Note: the PDK is modified. The flow below ran on IHP SG13G2 with a modified .lib file, in which the cells' delays, pin capacitances and power were randomly rescaled. The results are therefore not those of the original IHP SG13G2. The other PDK files (.lef, .gds, wire RC) are unchanged.

`config.mk`:
```
export PLATFORM = ihp-sg13g2
export DESIGN_NAME = ula_operand_stage_flat
export DESIGN_NICKNAME = d
export VERILOG_FILES = /design/src/rtl/ula_operand_stage_if.sv /design/src/rtl/ula_operand_stage.sv /design/src/flat_wrapper.sv
export SDC_FILE = /design/constraint.sdc
export NUM_CORES = 2
export LEC_CHECK = 0
export BUFFER_PORTS_ARGS = -buffer_cell sg13g2_buf_4
export CORE_ASPECT_RATIO = 0.9
export CORE_UTILIZATION = 62
export DETAILED_ROUTE_END_ITERATION = 16
export GPL_TIMING_DRIVEN = 0
export LIB_FILES = /design/modified/sg13g2_stdcell_typ_1p20V_25C.lib
export MAX_ROUTING_LAYER = Metal4
export PLACE_DENSITY = 0.78
export REMOVE_ABC_BUFFERS = 1
export SETUP_SLACK_MARGIN = 0.4
export SLEW_MARGIN = 10
export SYNTH_ARGS = -nofsm -noshare
export SYNTH_HDL_FRONTEND = slang
export SYNTH_SLANG_ARGS = --single-unit
```
`constraint.sdc`:
```
create_clock -name clock -period 2.3 [get_ports clock]
set_clock_uncertainty 0.1 [all_clocks]
set_input_delay 0.115 -clock clock [delete_from_list [all_inputs] [get_ports clock]]
set_output_delay 0.115 -clock clock [all_outputs]
set_load 0.01 [all_outputs]
```
`src/rtl/ula_operand_stage_if.sv`:
```
// Bus bundle around ula_operand_stage: instruction handshake, ALU operand/result port,
// writeback report and debug register-file read. The stage uses the slave modport.
interface ula_operand_stage_if;
  logic        instrValid;
  logic        instrReady;
  logic [31:0] instrWord;

  logic [31:0] input1;
  logic [31:0] input2;
  logic [1:0]  aluOp;
  logic [5:0]  funct;
  logic [5:0]  opCode;
  logic [31:0] aluResult;

  logic        wbValid;
  logic [4:0]  wbAddr;
  logic [31:0] wbData;
  logic [31:0] wbTag;
  logic        illegalInstr;

  logic [4:0]  dbgAddr;
  logic [31:0] dbgData;

  modport master (
    output instrValid, instrWord, aluResult, dbgAddr,
    input  instrReady, input1, input2, aluOp, funct, opCode,
    input  wbValid, wbAddr, wbData, wbTag, illegalInstr, dbgData
  );

  modport slave (
    input  instrValid, instrWord, aluResult, dbgAddr,
    output instrReady, input1, input2, aluOp, funct, opCode,
    output wbValid, wbAddr, wbData, wbTag, illegalInstr, dbgData
  );
endinterface

```
`src/rtl/ula_operand_stage.sv`:
```
// Issue/writeback stage around the Ula ALU: decode, operand read, execute, writeback.
// Optional feature: define ULA_STAGE_ORI_EN to make opcode 13 (ori) legal.
module ula_operand_stage #(
  parameter logic [31:0] RESET_PC_TAG = 32'd0
) (
  input  logic                clock,
  input  logic                resetN,
  ula_operand_stage_if.slave  bus
);

  typedef enum logic [1:0] {IDLE, DECODE, EXECUTE, WRITEBACK} state_t;

  localparam logic [5:0] OP_RTYPE  = 6'd0;
  localparam logic [5:0] OP_ADDI   = 6'd8;
  localparam logic [5:0] OP_ANDI   = 6'd12;
  localparam logic [5:0] FN_SLL    = 6'd0;
  localparam logic [5:0] FN_SRL    = 6'd2;
  localparam logic [5:0] FN_SRA    = 6'd3;
  localparam logic [1:0] ALU_ADD   = 2'd0;
  localparam logic [1:0] ALU_AND   = 2'd1;
  localparam logic [1:0] ALU_RTYPE = 2'd2;
`ifdef ULA_STAGE_ORI_EN
  localparam logic [5:0] OP_ORI    = 6'd13;
  localparam logic [5:0] FN_OR     = 6'd37;
`endif

  state_t      state_q, state_d;
  logic [31:0] instr_q;
  logic [31:0] rf_q [32];
  logic [31:0] input1_q, input2_q;
  logic [1:0]  alu_op_q;
  logic [5:0]  funct_q, opcode_q;
  logic [4:0]  dest_q;
  logic [31:0] result_q;
  logic [31:0] tag_q;

  logic accept, load_ops, capture, write_back, illegal;

  // Instruction fields of the latched word.
  logic [5:0]  op, fn;
  logic [4:0]  rs, rt, rd, shamt;
  logic [15:0] imm;
  logic [31:0] rs_val, rt_val;

  assign op     = instr_q[31:26];
  assign rs     = instr_q[25:21];
  assign rt     = instr_q[20:16];
  assign rd     = instr_q[15:11];
  assign shamt  = instr_q[10:6];
  assign fn     = instr_q[5:0];
  assign imm    = instr_q[15:0];
  assign rs_val = (rs == 5'd0) ? 32'd0 : rf_q[rs];
  assign rt_val = (rt == 5'd0) ? 32'd0 : rf_q[rt];

  logic        dec_legal;
  logic [31:0] dec_in1, dec_in2;
  logic [1:0]  dec_alu_op;
  logic [5:0]  dec_funct;
  logic [4:0]  dec_dest;

  // NOTE: every output of a combinational block gets a default first, so no path leaves it unassigned (no latch).
  always_comb begin
    dec_legal  = 1'b1;
    dec_in1    = rs_val;
    dec_in2    = rt_val;
    dec_alu_op = ALU_RTYPE;
    dec_funct  = fn;
    dec_dest   = rd;
    case (op)
      OP_RTYPE: begin
        // Shifts take the amount from the instruction, not from rs.
        if (fn == FN_SLL || fn == FN_SRL || fn == FN_SRA)
          dec_in1 = {27'd0, shamt};
      end
      OP_ADDI: begin
        dec_alu_op = ALU_ADD;
        dec_in2    = {{16{imm[15]}}, imm};
        dec_dest   = rt;
      end
      OP_ANDI: begin
        dec_alu_op = ALU_AND;
        dec_in2    = {16'd0, imm};
        dec_dest   = rt;
      end
`ifdef ULA_STAGE_ORI_EN
      OP_ORI: begin
        dec_funct = FN_OR;
        dec_in2   = {16'd0, imm};
        dec_dest  = rt;
      end
`endif
      default: dec_legal = 1'b0;
    endcase
  end

  // NOTE: sequential state uses non-blocking assignments so every flop samples pre-edge values.
  always_ff @(posedge clock or negedge resetN) begin
    if (!resetN) state_q <= IDLE;
    else         state_q <= state_d;
  end

  always_comb begin
    state_d    = state_q;
    accept     = 1'b0;
    load_ops   = 1'b0;
    capture    = 1'b0;
    write_back = 1'b0;
    illegal    = 1'b0;
    case (state_q)
      IDLE: begin
        if (bus.instrValid) begin
          accept  = 1'b1;
          state_d = DECODE;
        end
      end
      DECODE: begin
        if (dec_legal) begin
          load_ops = 1'b1;
          state_d  = EXECUTE;
        end else begin
          illegal = 1'b1;
          state_d = IDLE;
        end
      end
      EXECUTE: begin
        capture = 1'b1;
        state_d = WRITEBACK;
      end
      WRITEBACK: begin
        write_back = 1'b1;
        state_d    = IDLE;
      end
      default: state_d = IDLE;
    endcase
  end

  always_ff @(posedge clock or negedge resetN) begin
    if (!resetN) begin
      instr_q  <= 32'd0;
      input1_q <= 32'd0;
      input2_q <= 32'd0;
      alu_op_q <= 2'd0;
      funct_q  <= 6'd0;
      opcode_q <= 6'd0;
      dest_q   <= 5'd0;
      result_q <= 32'd0;
      tag_q    <= RESET_PC_TAG;
    end else begin
      if (accept) instr_q <= bus.instrWord;
      if (load_ops) begin
        input1_q <= dec_in1;
        input2_q <= dec_in2;
        alu_op_q <= dec_alu_op;
        funct_q  <= dec_funct;
        opcode_q <= op;
        dest_q   <= dec_dest;
      end
      if (capture)    result_q <= bus.aluResult;
      if (write_back) tag_q    <= tag_q + 32'd1;
    end
  end

  // NOTE: the register file must clear on reset, so it is built from resettable flops, not an inferred RAM.
  always_ff @(posedge clock or negedge resetN) begin
    if (!resetN)                             rf_q <= '{default: 32'd0};
    else if (write_back && dest_q != 5'd0)   rf_q[dest_q] <= result_q;
  end

  assign bus.instrReady   = (state_q == IDLE);
  assign bus.illegalInstr = illegal;
  assign bus.wbValid      = write_back;
  assign bus.wbAddr       = dest_q;
  assign bus.wbData       = result_q;
  assign bus.wbTag        = tag_q;
  assign bus.input1       = input1_q;
  assign bus.input2       = input2_q;
  assign bus.aluOp        = alu_op_q;
  assign bus.funct        = funct_q;
  assign bus.opCode       = opcode_q;
  assign bus.dbgData      = (bus.dbgAddr == 5'd0) ? 32'd0 : rf_q[bus.dbgAddr];

endmodule
```
`src/flat_wrapper.sv`:
```
// flat-port wrapper written by rule: the top's interface ports become plain ports
module ula_operand_stage_flat 
#(
  parameter logic [31:0] RESET_PC_TAG = 32'd0
)
  (clock, resetN, bus_instrValid, bus_instrWord, bus_aluResult, bus_dbgAddr, bus_instrReady, bus_input1, bus_input2, bus_aluOp, bus_funct, bus_opCode, bus_wbValid, bus_wbAddr, bus_wbData, bus_wbTag, bus_illegalInstr, bus_dbgData);
  ula_operand_stage_if bus_i ();
  input  logic clock;
  input  logic resetN;
  input wire logic [$bits(bus_i.instrValid)-1:0] bus_instrValid;
  input wire logic [$bits(bus_i.instrWord)-1:0] bus_instrWord;
  input wire logic [$bits(bus_i.aluResult)-1:0] bus_aluResult;
  input wire logic [$bits(bus_i.dbgAddr)-1:0] bus_dbgAddr;
  output wire logic [$bits(bus_i.instrReady)-1:0] bus_instrReady;
  output wire logic [$bits(bus_i.input1)-1:0] bus_input1;
  output wire logic [$bits(bus_i.input2)-1:0] bus_input2;
  output wire logic [$bits(bus_i.aluOp)-1:0] bus_aluOp;
  output wire logic [$bits(bus_i.funct)-1:0] bus_funct;
  output wire logic [$bits(bus_i.opCode)-1:0] bus_opCode;
  output wire logic [$bits(bus_i.wbValid)-1:0] bus_wbValid;
  output wire logic [$bits(bus_i.wbAddr)-1:0] bus_wbAddr;
  output wire logic [$bits(bus_i.wbData)-1:0] bus_wbData;
  output wire logic [$bits(bus_i.wbTag)-1:0] bus_wbTag;
  output wire logic [$bits(bus_i.illegalInstr)-1:0] bus_illegalInstr;
  output wire logic [$bits(bus_i.dbgData)-1:0] bus_dbgData;
  assign bus_i.instrValid = bus_instrValid;
  assign bus_i.instrWord = bus_instrWord;
  assign bus_i.aluResult = bus_aluResult;
  assign bus_i.dbgAddr = bus_dbgAddr;
  assign bus_instrReady = bus_i.instrReady;
  assign bus_input1 = bus_i.input1;
  assign bus_input2 = bus_i.input2;
  assign bus_aluOp = bus_i.aluOp;
  assign bus_funct = bus_i.funct;
  assign bus_opCode = bus_i.opCode;
  assign bus_wbValid = bus_i.wbValid;
  assign bus_wbAddr = bus_i.wbAddr;
  assign bus_wbData = bus_i.wbData;
  assign bus_wbTag = bus_i.wbTag;
  assign bus_illegalInstr = bus_i.illegalInstr;
  assign bus_dbgData = bus_i.dbgData;
  ula_operand_stage #(.RESET_PC_TAG(RESET_PC_TAG)) u_core (.clock(clock), .resetN(resetN), .bus(bus_i));
endmodule
```
`ihp-sg13g2_excerpts/config.mk`:
```
# Excerpt of ihp-sg13g2/config.mk
# A value set with ?= is a default, which the design's own settings replace.
export DONT_USE_CELLS += \
sg13g2_lgcp_1 \
sg13g2_sighold \
sg13g2_slgcp_1 \
sg13g2_dfrbp_2
export MIN_ROUTING_LAYER    ?= Metal2
export MAX_ROUTING_LAYER    ?= Metal5
```
`ihp-sg13g2_excerpts/tech.lef`:
```
# Excerpt of ihp-sg13g2/lef/sg13g2_tech.lef
LAYER Metal2
  TYPE ROUTING ;
  DIRECTION VERTICAL ;
  PITCH 0.48 ;
  WIDTH 0.20 ;
END Metal2
LAYER Metal3
  TYPE ROUTING ;
  DIRECTION HORIZONTAL ;
  PITCH 0.42 ;
  WIDTH 0.20 ;
END Metal3
LAYER Metal4
  TYPE ROUTING ;
  DIRECTION VERTICAL ;
  PITCH 0.48 ;
  WIDTH 0.20 ;
END Metal4
LAYER Metal5
  TYPE ROUTING ;
  DIRECTION HORIZONTAL ;
  PITCH 0.42 ;
  WIDTH 0.20 ;
END Metal5
# Excerpt of ihp-sg13g2/lef/sg13g2_stdcell.lef
SITE CoreSite
  CLASS CORE ;
  SIZE 0.48 BY 3.78 ;
END CoreSite
```
`ihp-sg13g2_excerpts/setRC.tcl`:
```
# Excerpt of ihp-sg13g2/setRC.tcl
# kohm/um and pF/um, for estimates until the routed wires are extracted.
set_layer_rc -layer Metal2 -resistance 2.53519E-03 -capacitance 1.69121E-04
set_layer_rc -layer Metal3 -resistance 1.54329E-03 -capacitance 1.82832E-04
set_layer_rc -layer Metal4 -resistance 6.31424E-04 -capacitance 1.66454E-04
set_layer_rc -layer Metal5 -resistance 6.84051E-04 -capacitance 8.57431E-05
set_wire_rc -signal -resistance 2.07259E-03 -capacitance 1.73072E-04
set_wire_rc -clock -resistance 2.48603E-03 -capacitance 1.44812E-04
```
`ihp-sg13g2_excerpts/modified/cells.lib`:
```
/* modified .lib (not the original values) */
/* Excerpt of the modified library that the flow read. It holds, for a selection of cell families,
   the type with the most total area after synthesis. It also covers part of the worst setup path
   after synthesis. Some of that path's arcs have their delay table, with only the index points near
   the path's slews and loads. Of an arc's conditions, only those that set its delay on the path are
   kept. Further tables are examples, with their first few index points only. Other cells,
   attributes and tables are omitted. */
/* /design/modified/sg13g2_stdcell_typ_1p20V_25C.lib (modified) */
library (sg13g2_stdcell_typ_1p20V_25C) {
  delay_model : table_lookup;
  capacitive_load_unit (1,pf);
  leakage_power_unit : "1pW";
  time_unit : "1ns";
  voltage_unit : "1V";
  nom_voltage : 1.2;
  power_lut_template (POWER_7x7ds1) {
    variable_1 : input_transition_time;
    variable_2 : total_output_net_capacitance;
  }
  lu_table_template (TIMING_DELAY_7x7ds1) {
    variable_1 : input_net_transition;
    variable_2 : total_output_net_capacitance;
  }
  power_lut_template (passive_POWER_7x1ds1) {
    variable_1 : input_transition_time;
  }
  cell (sg13g2_a221oi_1) {
    area : 14.5152;
    cell_leakage_power : 137.335;
    pin (Y) {
      direction : "output";
      function : "!((A1*A2)+(B1*B2)+C1)";
      max_capacitance : 0.3;
      timing () {
        related_pin : "A1";
        timing_sense : negative_unate;
        timing_type : combinational;
        cell_rise (TIMING_DELAY_7x7ds1) {
          index_1 ("0.0186, 0.0966");
          index_2 ("0.001, 0.0234");
          values ( \
            "0.0939752, 0.270468", \
            "0.118921, 0.297264" \
          );
        }
      }
    }
    pin (A1) {
      direction : "input";
      capacitance : 0.00364886;
    }
    pin (A2) {
      direction : "input";
      capacitance : 0.00369304;
    }
    pin (B1) {
      direction : "input";
      capacitance : 0.00359717;
    }
    pin (B2) {
      direction : "input";
      capacitance : 0.00371533;
    }
    pin (C1) {
      direction : "input";
      capacitance : 0.00351276;
    }
  }
  cell (sg13g2_and2_1) {
    area : 9.072;
    cell_leakage_power : 77.0616;
    pin (X) {
      direction : "output";
      function : "(A*B)";
      max_capacitance : 0.3;
      timing () {
        related_pin : "A";
        timing_sense : positive_unate;
        timing_type : combinational;
        cell_rise (TIMING_DELAY_7x7ds1) {
          index_1 ("0.0186, 0.0966");
          index_2 ("0.001, 0.0234");
          values ( \
            "0.0769051, 0.156695", \
            "0.114245, 0.195164" \
          );
        }
      }
    }
    pin (A) {
      direction : "input";
      capacitance : 0.00241543;
    }
    pin (B) {
      direction : "input";
      capacitance : 0.00240931;
    }
  }
  cell (sg13g2_buf_1) {
    area : 7.2576;
    cell_leakage_power : 51.849;
    pin (X) {
      direction : "output";
      function : "A";
      max_capacitance : 0.3;
      timing () {
        related_pin : "A";
        timing_sense : positive_unate;
        timing_type : combinational;
        cell_fall (TIMING_DELAY_7x7ds1) {
          index_1 ("0.0186, 0.0966, 0.174");
          index_2 ("0.001, 0.0234, 0.039, 0.0648");
          values ( \
            "0.0537523, 0.110049, 0.145629, 0.204171", \
            "0.0871909, 0.144979, 0.180627, 0.239216", \
            "0.107529, 0.166733, 0.202492, 0.261237" \
          );
        }
      }
      internal_power () {
        related_pin : "A";
        rise_power (POWER_7x7ds1) {
          index_1 ("0.0186, 0.0966, 0.174");
          index_2 ("0.001, 0.0234, 0.039");
          values ( \
            "0.00342865, 0.00367465, 0.00366833", \
            "0.00326583, 0.00346747, 0.00351355", \
            "0.00328862, 0.00343654, 0.00344171" \
          );
        }
      }
    }
    pin (A) {
      direction : "input";
      capacitance : 0.00230866;
    }
  }
  cell (sg13g2_dfrbpq_1) {
    area : 48.9888;
    cell_leakage_power : 479.885;
    pin (Q) {
      direction : "output";
      function : "IQ";
      max_capacitance : 0.3;
      timing () {
        related_pin : "CLK";
        timing_sense : non_unate;
        timing_type : rising_edge;
        cell_rise (TIMING_DELAY_7x7ds1) {
          index_1 ("0.0186, 0.0966, 0.174");
          index_2 ("0.001, 0.0234, 0.039");
          values ( \
            "0.193827, 0.274729, 0.328441", \
            "0.240415, 0.32203, 0.375886", \
            "0.272244, 0.35371, 0.407552" \
          );
        }
      }
    }
    pin (CLK) {
      direction : "input";
      capacitance : 0.00271429;
      internal_power () {
        rise_power (passive_POWER_7x1ds1) {
          index_1 ("0.0186, 0.0966");
          values ( \
            "0.0110468, 0.0106605" \
          );
        }
      }
    }
    pin (D) {
      direction : "input";
      capacitance : 0.00139123;
    }
    pin (RESET_B) {
      direction : "input";
      capacitance : 0.00498493;
    }
    ff (IQ,IQN) {
      clear : "RESET_B'";
      clocked_on : "CLK";
      next_state : "D";
    }
  }
  cell (sg13g2_inv_1) {
    area : 5.4432;
    cell_leakage_power : 64.2633;
    pin (Y) {
      direction : "output";
      function : "!(A)";
      max_capacitance : 0.3;
      timing () {
        related_pin : "A";
        timing_sense : negative_unate;
        timing_type : combinational;
        cell_rise (TIMING_DELAY_7x7ds1) {
          index_1 ("0.0186, 0.0966");
          index_2 ("0.001, 0.0234");
          values ( \
            "0.0257059, 0.106121", \
            "0.0497917, 0.159224" \
          );
        }
      }
    }
    pin (A) {
      direction : "input";
      capacitance : 0.0031542;
    }
  }
  cell (sg13g2_mux4_1) {
    area : 38.1024;
    cell_leakage_power : 320.833;
    pin (X) {
      direction : "output";
      function : "(A0*(!S0*!S1))+(A1*(S0*!S1))+(A2*(!S0*S1))+(A3*(S0*S1))";
      max_capacitance : 0.3;
      timing () {
        related_pin : "A0";
        timing_sense : positive_unate;
        timing_type : combinational;
        cell_rise (TIMING_DELAY_7x7ds1) {
          index_1 ("0.0186, 0.0966, 0.174");
          index_2 ("0.001, 0.0234");
          values ( \
            "0.130618, 0.206316", \
            "0.161924, 0.23775", \
            "0.188103, 0.26483" \
          );
        }
      }
      internal_power () {
        related_pin : "S1";
        rise_power (POWER_7x7ds1) {
          index_1 ("0.0186, 0.0966");
          index_2 ("0.001, 0.0234");
          values ( \
            "0.00602354, 0.00626589", \
            "0.00626119, 0.00655474" \
          );
        }
      }
    }
    pin (A0) {
      direction : "input";
      capacitance : 0.00322758;
    }
    pin (A1) {
      direction : "input";
      capacitance : 0.0032013;
    }
    pin (A2) {
      direction : "input";
      capacitance : 0.00322602;
    }
    pin (A3) {
      direction : "input";
      capacitance : 0.00329766;
    }
    pin (S0) {
      direction : "input";
      capacitance : 0.00956858;
    }
    pin (S1) {
      direction : "input";
      capacitance : 0.00582094;
    }
  }
  cell (sg13g2_nand2_1) {
    area : 7.2576;
    cell_leakage_power : 58.4968;
    pin (Y) {
      direction : "output";
      function : "!(A*B)";
      max_capacitance : 0.3;
    }
    pin (A) {
      direction : "input";
      capacitance : 0.00349198;
    }
    pin (B) {
      direction : "input";
      capacitance : 0.00360353;
    }
  }
  cell (sg13g2_nand4_1) {
    area : 10.8864;
    pin (Y) {
      direction : "output";
      function : "!(A*B*C*D)";
      max_capacitance : 0.3;
      timing () {
        related_pin : "C";
        timing_sense : negative_unate;
        timing_type : combinational;
        cell_fall (TIMING_DELAY_7x7ds1) {
          index_1 ("0.0186, 0.0966");
          index_2 ("0.001, 0.0234");
          values ( \
            "0.117993, 0.3831", \
            "0.156212, 0.427782" \
          );
        }
      }
    }
    pin (A) {
      direction : "input";
      capacitance : 0.00347395;
    }
    pin (B) {
      direction : "input";
      capacitance : 0.00364251;
    }
    pin (C) {
      direction : "input";
      capacitance : 0.00366517;
    }
    pin (D) {
      direction : "input";
      capacitance : 0.0036292;
    }
  }
  cell (sg13g2_nor2_1) {
    area : 7.2576;
    cell_leakage_power : 40.6325;
    pin (Y) {
      direction : "output";
      function : "!(A+B)";
      max_capacitance : 0.3;
    }
    pin (A) {
      direction : "input";
      capacitance : 0.00398329;
    }
    pin (B) {
      direction : "input";
      capacitance : 0.00382397;
    }
  }
  cell (sg13g2_nor4_1) {
    area : 10.8864;
    pin (Y) {
      direction : "output";
      function : "!(A+B+C+D)";
      max_capacitance : 0.3;
      timing () {
        related_pin : "A";
        timing_sense : negative_unate;
        timing_type : combinational;
        cell_rise (TIMING_DELAY_7x7ds1) {
          index_1 ("0.0966, 0.174, 0.3294");
          index_2 ("0.001, 0.0234, 0.039");
          values ( \
            "0.127045, 0.367806, 0.533254", \
            "0.142211, 0.385184, 0.55096", \
            "0.162918, 0.415942, 0.582247" \
          );
        }
      }
    }
    pin (A) {
      direction : "input";
      capacitance : 0.00391264;
    }
    pin (B) {
      direction : "input";
      capacitance : 0.00393393;
    }
    pin (C) {
      direction : "input";
      capacitance : 0.00389375;
    }
    pin (D) {
      direction : "input";
      capacitance : 0.00371069;
    }
  }
  cell (sg13g2_o21ai_1) {
    area : 9.072;
    cell_leakage_power : 122.841;
    pin (Y) {
      direction : "output";
      function : "!((A1+A2)*B1)";
      max_capacitance : 0.3;
      timing () {
        related_pin : "A1";
        timing_sense : negative_unate;
        timing_type : combinational;
        cell_rise (TIMING_DELAY_7x7ds1) {
          index_1 ("0.0186, 0.0966, 0.174");
          index_2 ("0.001, 0.0234");
          values ( \
            "0.0842203, 0.28177", \
            "0.120139, 0.3226", \
            "0.143494, 0.357544" \
          );
        }
      }
    }
    pin (A1) {
      direction : "input";
      capacitance : 0.00313554;
    }
    pin (A2) {
      direction : "input";
      capacitance : 0.00310676;
    }
    pin (B1) {
      direction : "input";
      capacitance : 0.00298496;
    }
  }
  cell (sg13g2_or2_1) {
    area : 9.072;
    pin (X) {
      direction : "output";
      function : "(A+B)";
      max_capacitance : 0.3;
      timing () {
        related_pin : "A";
        timing_sense : positive_unate;
        timing_type : combinational;
        cell_fall (TIMING_DELAY_7x7ds1) {
          index_1 ("0.0186, 0.0966");
          index_2 ("0.001, 0.0234");
          values ( \
            "0.091801, 0.155802", \
            "0.120867, 0.185682" \
          );
        }
      }
    }
    pin (A) {
      direction : "input";
      capacitance : 0.00338219;
    }
    pin (B) {
      direction : "input";
      capacitance : 0.00314705;
    }
  }
  cell (sg13g2_or3_1) {
    area : 12.7008;
    cell_leakage_power : 123.142;
    pin (X) {
      direction : "output";
      function : "(A+B+C)";
      max_capacitance : 0.3;
    }
    pin (A) {
      direction : "input";
      capacitance : 0.0035541;
    }
    pin (B) {
      direction : "input";
      capacitance : 0.00346285;
    }
    pin (C) {
      direction : "input";
      capacitance : 0.00329222;
    }
  }
  cell (sg13g2_xnor2_1) {
    area : 14.5152;
    cell_leakage_power : 134.389;
    pin (Y) {
      direction : "output";
      function : "!(A^B)";
      max_capacitance : 0.3;
      timing () {
        related_pin : "B";
        timing_sense : positive_unate;
        timing_type : combinational;
        when : "A";
        cell_fall (TIMING_DELAY_7x7ds1) {
          index_1 ("0.0186, 0.0966, 0.174, 0.3294");
          index_2 ("0.001, 0.0234");
          values ( \
            "0.102155, 0.23173", \
            "0.14762, 0.280622", \
            "0.177142, 0.311787", \
            "0.219468, 0.35786" \
          );
        }
      }
    }
    pin (A) {
      direction : "input";
      capacitance : 0.00702724;
    }
    pin (B) {
      direction : "input";
      capacitance : 0.00636039;
    }
  }
}
```
The following results are with the modified .lib, not the original.
# == Use of the excerpt's cells after synthesis ==
# synth_cells_by_type
cell,n,total_area_um2
dfrbpq_1,1173,57463.9
mux4_1,725,27624.2
buf_1,1336,9696.2
a221oi_1,90,1306.4
nand2_1,136,987.0
nor2_1,131,950.7
o21ai_1,88,798.3
inv_1,84,457.2
xnor2_1,21,304.8
nand4_1,27,293.9
nor4_1,20,217.7
and2_1,22,199.6
or3_1,12,152.4
or2_1,7,63.5
types not in the excerpt (20),1955,30357.7
all cells,5827,130873.7

# == Worst setup path after synthesis, arc by arc ==
# No wires, ideal clock.
# synth_path_start
kind,reg2reg
launch_clock_arrival_ns,0.0000
# synth_arcs
cell,arc,edges,in_slew_ns,load_cap_pF,arc_delay_ns
dfrbpq_1,CLK to Q,rise to rise,0.0000,0.0189,0.2472
buf_8,A to X,rise to rise,0.1064,0.0179,0.1056
nand4_1,C to Y,rise to fall,0.0272,0.0036,0.1532
buf_4,A to X,fall to fall,0.1248,0.0214,0.1258
or2_1,A to X,fall to fall,0.0356,0.0023,0.1018
buf_1,A to X,fall to fall,0.0263,0.0296,0.1276
nor4_1,A to Y,fall to rise,0.1002,0.0140,0.2677
nand3_1,C to Y,rise to fall,0.2656,0.0063,0.2272
xnor2_1,B to Y,fall to fall,0.1450,0.0014,0.1685
# synth_path_end
t_arrival_ns,1.5247
required_ns,2.0398
slack_ns,0.5151

The following results are with the modified .lib, not the original.
==> reports/results.tsv <==
stage	metric	value	unit
setup_path	start_kind	flip-flop	
setup_path	crit_end	u_core.rf_q[807]	
routing	ant_nets	0	
setup_path	rr_startpoint	u_core.state_q[0]	
routing	routed-wl-metal4	58400	microns
synth	synth_seq_cells	1173	
routing	vias_per_cell	9.42	
global_route	antenna_found_initial	1	
timing	hold_violations	0	
timing	max_freq	423	MHz
cts	path_clk_slew	0.03	ns
floorplanning	die_w	519	microns
cells_and_area	num_antenna_cells	0	
cts	clk_latency	0.44	ns
cts	cts_sinks	1173	
global_route	grt.total_usage	27.2	%
synth	yosysWarnings	1	
routing	drc	0	
routing	metal3WireLength	181000	microns
cts	htree_levels	5	
timing	slew_viol_final	0	
synth	synth_cell_types	34	
routing	dr_total_vias	56200	
floorplanning	die_height	471	microns
routing	first_iter_violations	7273	
timing	grt_setup_unrepaired	true	
flow_run	cap_violations	0	
placement	gp_congestion	0.620	
global_route	grt_max_degree	17	
cells_and_area	areaGrowthSynthToFinish	14.7	%
setup_path	cp_slowest_cell	nand3_1	
global_route	first_global_vias	52500	
cells_and_area	fin_nets	6024	
setup_path	crit_chain	buf_8 > nand2_2 > nor2_2 > nand3_1 > buf_2 > nor2_1 > buf_2 > buf_4 > buf_4 > mux2_1	
floorplanning	num_rows	114	
timing	tightest_slew	0.650	ns
pwr	p_leak	4240	nW
setup_path	path_max_fanout	8	
floorplanning	die-area	0.245	sq mm
setup_path	cp-end-kind	flip-flop	
placement	place_hpwl	271000	microns
timing	min_period_over_period	103	%
floorplanning	nWellTaps	0	
setup_path	slowest_delay	0.28	ns
cts	tritoncts	built	
setup_path	arrival	2.55	ns
pwr	p_per_area	443	mW/mm^2
timing	holdWs	0.161	ns
placement	io_buffer_count	253	
global_route	overflow	0	
timing	drv_fanout	1	
synth	synthCells	5827	
cts	clk_path_buf_depth	4	
min_path	hold_depth	3	
cells_and_area	drive_above_1_share	20.3	%
pwr	peakVddDrop	17.7	mV
global_route	grt_pass1_wl	529000	microns
timing	worst_slack	-0.0635	ns
floorplanning	core	0.208	sq mm
setup_path	timing.rr.end	u_core.rf_q[807]	
cts	cts_inserted_buffers	196	
setup_path	worstSetupStartpoint	u_core.state_q[0]	
routing	wl_per_cell	68.2	microns
routing	drtPass1Iterations	7	
setup_path	r2r_slack	-0.06	ns
timing	finalSetupViolCount	43	
synth	syn_area_per_cell	22.5	sq um
cts	cts-root-buf	buf_16	
setup_path	path_class	reg -> reg	
synth	seq_area_frac_synth	43.9	%
routing	finalWirelength	407000	microns
run_status	violations	fanout limit, setup timing	
placement	placedCellCount	5469	
routing	drt-metal2-wl	168000	microns
cells_and_area	final_cells	5964	
setup_path	required	2.48	ns
synth	syn_area	0.131	sq mm
timing	slew_headroom	74.1	%
timing	fin_crit	2.36	ns
min_path	hold_path_class	in -> reg	
floorplanning	num_io_pins	254	
run_status	run_status	complete, but fails checks	
setup_path	reg2regPathDepth	10	
floorplanning	initial_core_util	62.8	%
cell usage after synthesis:
master / n / share of area [%]
a21oi_1: 31 / 0.21
inv_1: 84 / 0.35
xnor2_1: 21 / 0.23
o21ai_1: 88 / 0.61
buf_4: 40 / 0.44
nand2_1: 136 / 0.75
nand4_1: 27 / 0.22
nor3_2: 3 / 0.037
xor2_1: 11 / 0.12
buf_8: 3 / 0.054
nand3b_1: 2 / 0.019
dfrbpq_1: 1173 / 44
buf_2: 227 / 1.6
and4_1: 7 / 0.078
nand2b_1: 30 / 0.21
and2_1: 22 / 0.15
and3_2: 1 / 0.0097
nor4_1: 20 / 0.17
nor3_1: 58 / 0.40
nor4_2: 2 / 0.033
nor2_1: 131 / 0.73
nand2_2: 1 / 0.0083
a21o_1: 20 / 0.19
or3_1: 12 / 0.12
a22oi_1: 117 / 0.97
buf_1: 1336 / 7.4
and3_1: 7 / 0.068
mux2_1: 1309 / 18
or4_1: 4 / 0.044
nor2b_1: 32 / 0.22
mux4_1: 725 / 21
nand3_1: 50 / 0.35
a221oi_1: 90 / 1.0
or2_1: 7 / 0.049
worst min path at each step:
stage	from	to	slack [ns]
after global routing	bus_aluResult[25]	u_core.bus.wbData[25]	0.05
after detailed placement	bus_instrWord[0]	u_core.instr_q[0]	0.22
after floorplan	resetN	u_core.bus.aluOp[0]	0.14
final	bus_aluResult[31]	u_core.bus.wbData[31]	0.16
after CTS	bus_instrWord[17]	u_core.instr_q[17]	0.06
after global placement	bus_instrValid	u_core.state_q[0]	0.21
cells in the final DEF (no fill, tap or decap), types with 90 or more instances in the layout:
cell type / n
mux2_1: 1309
buf_4: 398
buf_1: 570
mux4_1: 725
a221oi_1: 90
a22oi_1: 117
buf_16: 290
dfrbpq_1: 1160
nor2_1: 105
nand2_1: 122
buf_8: 226
buf_2: 194
logic make-up (layout without fill, tap and decap cells):
family / count (synthesis) / count (layout) / synth area share [%]
xor gates and xnor gates: 32 / 32 / 0.355
muxes: 2034 / 2034 / 39.3
buffers and inverters: 1690 / 1827 / 9.83
and+or+nand+nor: 552 / 552 / 3.67
AOI/OAI and AO/OA: 346 / 346 / 2.99
DFF: 1173 / 1173 / 43.9
cell type report:
class | count | area [sq um]
multi-input cells | 2964 | 60900
fillers | 7301 | 58400
flip-flops and latches | 1173 | 57500
repair buffers | 1533 | 21700
clock buffers | 210 | 9500
inverters | 84 | 490
through the flow:
step / util (%) / TNS (ns) / power [mW] / instance area (sq um) / worst slack, ns
2_1_floorplan: - / -1011.79 / 44.3 / 118000 / -10.05
3_3_place_gp: 58.6 / - / 49.9 / 122000 / -18.92
3_5_place_dp: 62.0 / -637.05 / 49.0 / 129000 / -2.39
4_1_cts: 70.7 / 0 / 64.8 / 147000 / 0.0847
5_1_grt: 72.0 / -0.996 / 67.3 / 150000 / -0.0998
6_report: 72.0 / -1.36 / 66.4 / 150000 / -0.0635
registers in the layout, summed over array words and instances, names as in the netlist:
register	cells
u_core.bus.input2	32
u_core.bus.wbTag	32
u_core.instr_q	32
u_core.bus.aluOp	2
u_core.bus.input1	32
u_core.bus.opCode	6
u_core.bus.funct	6
u_core.bus.wbAddr	5
u_core.rf_q	992
u_core.state_q	2
u_core.bus.wbData	32
routing by layer:
metal,vias to the layer above,part of all wire (%),global-route usage (%)
Metal1,22700,-,-
Metal2,28100,41,44.6
Metal3,5471,44,31.5
Metal4,0,14,4.50
Metal5,-,0,-
power breakdown:
group	switching, mW	total, mW	internal, mW
Combinational	11.2	19.7	8.53
Sequential	1.46	31.8	30.3
Clock	6.97	14.9	7.95
timing repair:
item,CTS,global route
pin swaps,86,23
endpoints found under the hold margin,65,0
setup endpoints to repair,1171,1146
setup buffers,145,75
hold buffers,65,0
gates resized for setup,1160,225
worst max-delay path, delay by kind of cell (launching register included):
kind                   cells  cell delay [ns]
flip-flops                 1             0.24
AND/OR/NAND/NOR            4             0.68
multiplexers               1             0.20
buffers and inverters      5             0.97
Note: power is estimated with default switching activity, not from simulation.
